<file path="config.mk">
export PLATFORM = asap7
export DESIGN_NAME = turfio_cin_eyescan
export DESIGN_NICKNAME = d
export VERILOG_FILES = /design/src/rtl/turfio_cin_eyescan.sv
export SDC_FILE = /design/constraint.sdc
export NUM_CORES = 1
export LEC_CHECK = 0
export BUFFER_PORTS_ARGS = -buffer_cell BUFx2_ASAP7_75t_R
export CAP_MARGIN = 20
export CORE_ASPECT_RATIO = 0.6
export CORE_MARGIN = 1
export CORE_UTILIZATION = 45
export CORNER = TC
export DETAILED_ROUTE_END_ITERATION = 10
export PLACE_DENSITY = 0.64
export SLEW_MARGIN = 15
export SYNTH_ARGS = -nofsm -noshare
export SYNTH_HDL_FRONTEND = slang
export SYNTH_SLANG_ARGS = --single-unit
</file>
<file path="constraint.sdc">
# times in ps, capacitances in fF
create_clock -name rxclk_i -period 1590 [get_ports rxclk_i]
set_clock_uncertainty 20 [all_clocks]
set_input_delay 318 -clock rxclk_i [delete_from_list [all_inputs] [get_ports rxclk_i]]
set_output_delay 318 -clock rxclk_i [all_outputs]
set_load 3 [all_outputs]
</file>
<file path="src/rtl/turfio_cin_eyescan.sv">
// ============================================================================
//  Module   : turfio_cin_eyescan
//  Purpose  : Automatic delay-scan / centering engine for TURFIO CIN-style
//             deserialised inputs. For each channel (lowest first) it sweeps
//             the input delay taps while a static training pattern is sent.
//             It finds the widest run of error-free taps (the lowest run
//             wins a tie), loads the centre tap, and reports per-channel
//             results.
//  Ports    : rxclk_i            - single clock; all logic in this domain
//             rst_n_i            - asynchronous active-low reset
//             start_i            - one-cycle scan start (ignored while busy)
//             data_i             - ISERDES words, channel c at [c*DWIDTH +: DWIDTH]
//             delay_load_o       - one-cycle load strobe to the addressed delay
//             delay_chan_o       - channel currently addressed
//             delay_cntvaluein_o - tap value presented with the load strobe
//             busy_o / done_o    - scan in progress / one-cycle completion pulse
//             fail_o, tap_o, width_o - per-channel results
//             errcnt_o, errtap_o, errcnt_valid_o - eye-plot stream (optional)
//  Macro    : CIN_EYESCAN_ERRCNT_EN enables the per-tap error counter; when
//             it is undefined the eye-plot ports are tied to zero.
//  Revision : 1.0 - initial release
// ============================================================================
`default_nettype none

module turfio_cin_eyescan #(
  parameter int NCH        = 1,
  parameter int DWIDTH     = 4,
  parameter int DLY_BITS   = 9,
  parameter int STEP       = 8,
  parameter int MAX_TAP    = 511,
  parameter int SETTLE     = 8,   // must be >= 1
  parameter int DWELL_LOG2 = 10
) (
  input  logic                                   rxclk_i,
  input  logic                                   rst_n_i,
  input  logic                                   start_i,
  input  logic [NCH*DWIDTH-1:0]                  data_i,
  output logic                                   delay_load_o,
  output logic [((NCH > 1) ? $clog2(NCH) : 1)-1:0] delay_chan_o,
  output logic [DLY_BITS-1:0]                    delay_cntvaluein_o,
  output logic                                   busy_o,
  output logic                                   done_o,
  output logic [NCH-1:0]                         fail_o,
  output logic [NCH*DLY_BITS-1:0]                tap_o,
  output logic [NCH*8-1:0]                       width_o,
  output logic [DWELL_LOG2:0]                    errcnt_o,
  output logic [DLY_BITS-1:0]                    errtap_o,
  output logic                                   errcnt_valid_o
);

  localparam int c_CHW = (NCH > 1) ? $clog2(NCH) : 1;
  // One counter serves both SETTLE and SAMPLE; size it for the larger count.
  localparam int c_STW = ($clog2(SETTLE + 1) > DWELL_LOG2 + 1) ? $clog2(SETTLE + 1)
                                                                : DWELL_LOG2 + 1;
  // Width for the centre arithmetic: 8-bit length times a DLY_BITS-wide step.
  localparam int c_CW  = DLY_BITS + 9;

  localparam logic [c_STW-1:0]    c_SETTLE_LAST = c_STW'(SETTLE - 1);
  localparam logic [c_STW-1:0]    c_DWELL_LAST  = c_STW'(1 << DWELL_LOG2);
  localparam logic [DLY_BITS:0]   c_STEP        = (DLY_BITS + 1)'(STEP);
  localparam logic [DLY_BITS:0]   c_MAX_TAP     = (DLY_BITS + 1)'(MAX_TAP);
  localparam logic [c_CHW-1:0]    c_LAST_CH     = c_CHW'(NCH - 1);

  localparam logic [2:0] c_IDLE   = 3'd0;
  localparam logic [2:0] c_LOAD   = 3'd1;
  localparam logic [2:0] c_SETTLE = 3'd2;
  localparam logic [2:0] c_SAMPLE = 3'd3;
  localparam logic [2:0] c_EVAL   = 3'd4;
  localparam logic [2:0] c_CENTER = 3'd5;
  localparam logic [2:0] c_NEXTCH = 3'd6;
  localparam logic [2:0] c_DONE   = 3'd7;

  logic [2:0]              state_q, state_d;
  logic [c_CHW-1:0]        ch_q, ch_d;
  logic [DLY_BITS-1:0]     tap_q, tap_d;
  logic [c_STW-1:0]        cnt_q, cnt_d;
  logic [DWIDTH-1:0]       ref_q, ref_d;
  logic                    mis_q, mis_d;
  logic [DLY_BITS-1:0]     cur_start_q, cur_start_d;
  logic [7:0]              cur_len_q, cur_len_d;
  logic [DLY_BITS-1:0]     best_start_q, best_start_d;
  logic [7:0]              best_len_q, best_len_d;
  logic [NCH-1:0]          fail_q, fail_d;
  logic [NCH*DLY_BITS-1:0] tapres_q, tapres_d;
  logic [NCH*8-1:0]        width_q, width_d;

  logic [DWIDTH-1:0]       word;
  logic                    ref_idle;
  logic                    tap_good;
  logic [DLY_BITS:0]       tap_next;
  logic                    last_pt;
  logic [DLY_BITS-1:0]     run_start;
  logic [7:0]              run_len;
  logic                    close_run;
  logic [c_CW-1:0]         span;
  logic [DLY_BITS-1:0]     center;
  logic                    center_load;

  assign word     = data_i[int'(ch_q)*DWIDTH +: DWIDTH];
  // A constant all-ones/all-zeros word is link idle, not a training pattern.
  assign ref_idle = (ref_q == '0) || (ref_q == '1);
  assign tap_good = !mis_q && !ref_idle;

  // Computed one bit wider so the sweep end is detected without wrap.
  assign tap_next = {1'b0, tap_q} + c_STEP;
  assign last_pt  = tap_next > c_MAX_TAP;

  // Run tracker after folding in the current tap.
  assign run_start = (tap_good && (cur_len_q == 8'd0)) ? tap_q : cur_start_q;
  assign run_len   = !tap_good             ? cur_len_q :
                     (cur_len_q == 8'hFF)  ? 8'hFF     : cur_len_q + 8'd1;
  // The open run also closes at sweep end, so a window touching the last
  // tap still competes for best.
  assign close_run = !tap_good || last_pt;

  assign span   = (c_CW'(best_len_q) - c_CW'(1)) * c_CW'(STEP);
  assign center = DLY_BITS'(c_CW'(best_start_q) + (span >> 1));

  assign center_load = (state_q == c_CENTER) && (best_len_q != 8'd0);

  always_comb begin
    state_d      = state_q;
    ch_d         = ch_q;
    tap_d        = tap_q;
    cnt_d        = cnt_q;
    ref_d        = ref_q;
    mis_d        = mis_q;
    cur_start_d  = cur_start_q;
    cur_len_d    = cur_len_q;
    best_start_d = best_start_q;
    best_len_d   = best_len_q;
    fail_d       = fail_q;
    tapres_d     = tapres_q;
    width_d      = width_q;

    case (state_q)
      c_IDLE: begin
        if (start_i) begin
          state_d      = c_LOAD;
          ch_d         = '0;
          tap_d        = '0;
          cur_start_d  = '0;
          cur_len_d    = '0;
          best_start_d = '0;
          best_len_d   = '0;
          fail_d       = '0;
          tapres_d     = '0;
          width_d      = '0;
        end
      end
      c_LOAD: begin
        cnt_d   = '0;
        state_d = c_SETTLE;
      end
      c_SETTLE: begin
        if (cnt_q == c_SETTLE_LAST) begin
          cnt_d   = '0;
          state_d = c_SAMPLE;
        end else begin
          cnt_d = cnt_q + c_STW'(1);
        end
      end
      c_SAMPLE: begin
        // Count 0 captures the reference; counts 1..2^DWELL_LOG2 compare.
        if (cnt_q == '0) begin
          ref_d = word;
          mis_d = 1'b0;
        end else if (word != ref_q) begin
          mis_d = 1'b1;
        end
        if (cnt_q == c_DWELL_LAST) begin
          state_d = c_EVAL;
        end else begin
          cnt_d = cnt_q + c_STW'(1);
        end
      end
      c_EVAL: begin
        cur_start_d = run_start;
        if (close_run) begin
          cur_len_d = '0;
          // Strict compare: an equal later window never displaces the first.
          if (run_len > best_len_q) begin
            best_len_d   = run_len;
            best_start_d = run_start;
          end
        end else begin
          cur_len_d = run_len;
        end
        if (last_pt) begin
          state_d = c_CENTER;
        end else begin
          tap_d   = tap_next[DLY_BITS-1:0];
          state_d = c_LOAD;
        end
      end
      c_CENTER: begin
        if (best_len_q == 8'd0) begin
          fail_d[ch_q]                                = 1'b1;
          tapres_d[int'(ch_q)*DLY_BITS +: DLY_BITS]   = '0;
        end else begin
          tapres_d[int'(ch_q)*DLY_BITS +: DLY_BITS]   = center;
        end
        width_d[int'(ch_q)*8 +: 8] = best_len_q;
        state_d                    = c_NEXTCH;
      end
      c_NEXTCH: begin
        if (ch_q == c_LAST_CH) begin
          state_d = c_DONE;
        end else begin
          ch_d         = ch_q + c_CHW'(1);
          tap_d        = '0;
          cur_start_d  = '0;
          cur_len_d    = '0;
          best_start_d = '0;
          best_len_d   = '0;
          state_d      = c_LOAD;
        end
      end
      c_DONE: begin
        state_d = c_IDLE;
      end
      default: begin
        state_d = c_IDLE;
      end
    endcase
  end

  always_ff @(posedge rxclk_i or negedge rst_n_i) begin
    if (!rst_n_i) begin
      state_q      <= c_IDLE;
      ch_q         <= '0;
      tap_q        <= '0;
      cnt_q        <= '0;
      ref_q        <= '0;
      mis_q        <= 1'b0;
      cur_start_q  <= '0;
      cur_len_q    <= '0;
      best_start_q <= '0;
      best_len_q   <= '0;
      fail_q       <= '0;
      tapres_q     <= '0;
      width_q      <= '0;
    end else begin
      state_q      <= state_d;
      ch_q         <= ch_d;
      tap_q        <= tap_d;
      cnt_q        <= cnt_d;
      ref_q        <= ref_d;
      mis_q        <= mis_d;
      cur_start_q  <= cur_start_d;
      cur_len_q    <= cur_len_d;
      best_start_q <= best_start_d;
      best_len_q   <= best_len_d;
      fail_q       <= fail_d;
      tapres_q     <= tapres_d;
      width_q      <= width_d;
    end
  end

  assign delay_load_o       = (state_q == c_LOAD) || center_load;
  assign delay_cntvaluein_o = center_load             ? center :
                              (state_q == c_LOAD)     ? tap_q  : '0;
  assign delay_chan_o       = ch_q;
  assign busy_o             = (state_q != c_IDLE);
  assign done_o             = (state_q == c_DONE);
  assign fail_o             = fail_q;
  assign tap_o              = tapres_q;
  assign width_o            = width_q;

`ifdef CIN_EYESCAN_ERRCNT_EN
  logic [DWELL_LOG2:0] errcnt_q;

  always_ff @(posedge rxclk_i or negedge rst_n_i) begin
    if (!rst_n_i) begin
      errcnt_q <= '0;
    end else if (state_q == c_SAMPLE) begin
      if (cnt_q == '0) begin
        errcnt_q <= '0;
      end else if (word != ref_q) begin
        errcnt_q <= errcnt_q + (DWELL_LOG2 + 1)'(1);
      end
    end
  end

  assign errcnt_valid_o = (state_q == c_EVAL);
  // Idle is reported as a fully failing tap so eye plots show it closed.
  assign errcnt_o       = !errcnt_valid_o ? '0 :
                          ref_idle        ? (DWELL_LOG2 + 1)'(1 << DWELL_LOG2) : errcnt_q;
  assign errtap_o       = errcnt_valid_o ? tap_q : '0;
`else
  assign errcnt_valid_o = 1'b0;
  assign errcnt_o       = '0;
  assign errtap_o       = '0;
`endif

endmodule

`default_nettype wire

</file>
==> metrics.md <==
| Metric | Value |
|---|---|
| Largest net degree at the start of global routing | 58 |
| Initial detailed-routing violation count | 144 |
| Core footprint | 152.6 um^2 |
| Max rail drop VDD | 0.3995 mV |
| Max Root-Sink Buffers | 2 |
| Setup TNS Final | 0 ps |
| Die ar. | 213.4 um^2 |
| Worst slew pin tran | 188.5 ps |
| Compound-gate portion of the synthesized area | 22.27% |
| Most area-consuming cells after synthesis | DFFASRHQNx1 (41%), OAI22x1 (7.0%), AO21x1 (4.4%) |
| Max-Cap Viols | 0 |
| Syn Std Cell Area | 70.90 um^2 |
| Area Growth Syn to Fin | 8.369% |
| Synth area leader | DFFASRHQNx1 |
| # Post-CTS Setup Buffers | 0 |
| Mapped Cells | 493 |
| Worst-Skew Late Latency | 64 ps |
| Fin. max-slew vios | 0 |
| GP Congestion | 0.6253 |
| M3 wire len | 599 um |
| Worst Path Required | 1252 ps |
| Nets@finish | 599 |
| F_max | 1.130 GHz |
| Worst hold path class | reg -> reg |
| N_diodes | 0 |
| Hold_buf cts | 0 |
| Placed Area | 75.09 um^2 |
| Drt wl/cell | 2.157 um |
| Final antenna-violating net count | 0 |
| Async SR Flop Fraction | 100.0% |
| Layout fillers | 805 |
| Clk sinks | 77 |
| Clock-pin slew on the worst setup and hold paths | 27 ps |
| Vias per inst | 7.447 |
| Cell Pwr Density | 1117 mW/mm^2 |
| Critical path endpoint category | output port |
| Yosys warns | 1 |
| Crit share post-route | 55.64% |
| Area of the multi-input gates | 34.19 um^2 |
| Crit Path Max Fanout | 7 |
| Die width | 18.20 um |
| I/O Pins | 59 |
| Post-CTS Resized | 0 |
| Worst setup path class | reg -> out |
| Final hold vios | 0 |
| Simple-gate area share of the yosys netlist | 19.33% |
| Initial DRT Pass Iterations | 4 |
| RSZ-0062 raised after global routing | no |
| Post-synthesis adder-cell area fraction | 1.625% |
| Gr usage total | 8.197% |
| Seq. cell area | 29.19 um^2 |
| XOR/XNOR Fraction of Synth Area | 4.997% |
| Final setup viols | 0 |
| Yosys top cell area share | 41.17% |
| Outcome | complete, no violations |
| DP HPWL | 1092 um |
| Syn_area_per_cell | 0.1438 um^2 |
| First-pass GRT wire length | 2221 um |
| Site Rows | 35 |
| Post-route cell area | 76.84 um^2 |
| Main combinational cell family by area after synthesis | compound AO/OA/AOI/OAI gates |
| Initial Util | 46.47% |
| Grt ovf | 0 |
| Die height | 11.72 um |
| Vias in the first global route | 4253 |
| CTS tree | done |
| Final worst path period need | 884.7 ps |
| M4 Wirelength | 187 um |
| Total Wirelength | 1428 um |
| Flops & latches, synth | 77 |
| Seq/Total Area, Yosys | 41.17% |
| Port bufs | 36 |
| Main synth FF type | DFFASRHQNx1 |
| Drt drc | 0 |
| M2 Wirelength | 617 um |
| H-Tree Depth | 3 |
| Slew HR | 41.08% |
| Distinct cells, synth | 46 |
| Root Driver | BUFx4 |
| CP Launch Type | flip-flop |
| CTS Buf Count | 9 |
| Leak Pwr | 67.23 nW |
| Vias post-DR | 4930 |
| Worst path arrival time | 547 ps |
| Share of layout cells above drive strength 1 | 23.14% |
## final cells by class
class                      count  area share [%]
multi-input combinational    304           44.50
sequential                    77           37.99
tie                           99           5.636
timing repair buffer          38           3.643
inverter                      58           3.302
tap                           70           2.657
clock buffer                  12           1.822
clock inverter                 4          0.4554
## cell usage in the layout, fill, tap and decap left out, types with 2 or more instances in the layout
master,instances
NAND3x1,3
OAI22x1,34
OR3x1,15
BUFx3,2
BUFx4,9
OAI21x1,6
AO32x1,9
OR4x1,8
AND3x1,32
AO21x1,36
AOI22x1,2
NAND2x1,24
OA211x2,5
TIELOx1,22
TIEHIx1,77
AO211x2,2
XOR2x2,3
DFFASRHQNx1,77
NOR2x1,15
AOI21x1,6
BUFx2,37
XNOR2x2,18
INVx5,2
AND2x2,17
FAx1,5
BUFx10,2
AND4x1,10
INVx3,2
AO221x1,3
OR2x2,12
INVx1,58
OA21x2,16
AO22x1,7
NOR3x1,2
OR5x1,2
## final timing paths
check,endpoint,depth (start not counted),startpoint,slack (ps)
min reg2reg,best_start_q[7],1,best_start_q[7],37
min in group asynchronous,cnt_q[3],1,rst_n_i,241
min,best_start_q[7],1,best_start_q[7],37
max,delay_cntvaluein_o[8],15,best_len_q[0],705
max reg2reg,tap_o[8],14,best_len_q[0],1095
max in group asynchronous,width_o[1],2,rst_n_i,1175
## stage by stage
stage / utilization (%) / setup WS (ps) / hold WS [ps] / power [mW] / instances
detailed placement: 49.21 / 775.5 / 37.50 / 0.04861 / 646
finish: 50.36 / 705.3 / 36.98 / 0.08582 / 662
floorplan: - / 817.6 / 35.00 / 0.04823 / 590
CTS: 50.36 / 701.1 / 37.02 / 0.08624 / 662
global placement: 49.21 / 782.7 / 37.63 / 0.04856 / 646
global route: 50.36 / 682.3 / 39.02 / 0.08834 / 662
## cell usage after synthesis (3+ instances only)
cell,count
OA21x2,16
AO22x1,7
XOR2x2,3
AO221x1,3
OR3x1,15
OR4x1,8
AOI21x1,6
AND2x2,17
NAND3x1,3
DFFASRHQNx1,77
AND3x1,32
BUFx6f,6
OA211x2,5
FAx1,5
AO32x1,9
AO21x1,36
NOR2x1,15
BUFx2,40
AND4x1,10
OAI22x1,34
BUFx12f,3
XNOR2x2,18
OR2x2,12
OAI21x1,6
NAND2x1,24
INVx1,58
## report_power, final
part | leakage, nW | internal [mW] | switching [mW]
logic | 51.1 | 0.000993 | 0.00405
registers | 13.9 | 0.0418 | 0.000354
clock network | 2.17 | 0.0173 | 0.0212
## state kept, by name, summed over array words and instances, names as in the netlist, 4 cells and up
name / count
cnt_q: 11
best_start_q: 9
width_o: 8
tap_o: 9
tap_q: 6
best_len_q: 8
ref_q: 4
cur_start_q: 9
cur_len_q: 8
## cell families after synthesis
logic type,after synthesis
simple gates,145
flops,77
compound gates,131
other cells,2
xor+xnor,22
fa+ha+maj,6
buf+inv,110
## worst max-delay path, stage by stage, from the launching register on
cell and delay, ps:
DFFASRHQNx1 89, INVx1 30, OR2x2 31, FAx1 21, INVx1 18, FAx1 23, INVx1 18, FAx1 22
INVx1 18, FAx1 34, FAx1 31, XNOR2x2 35, XNOR2x2 35, XNOR2x2 27, AO22x1 26, BUFx2 25
## per-layer routing
metal / global-route usage [%] / vias up / share of wire, %
M7: 0 / - / 0
M6: 0 / 0 / 0
M5: 1.460 / 0 / 1.6
M4: 3.177 / 29 / 13
M3: 13.30 / 343 / 42
M2: 22.76 / 2795 / 43
M1: - / 1763 / -
Power figures use the tool's default switching activity.
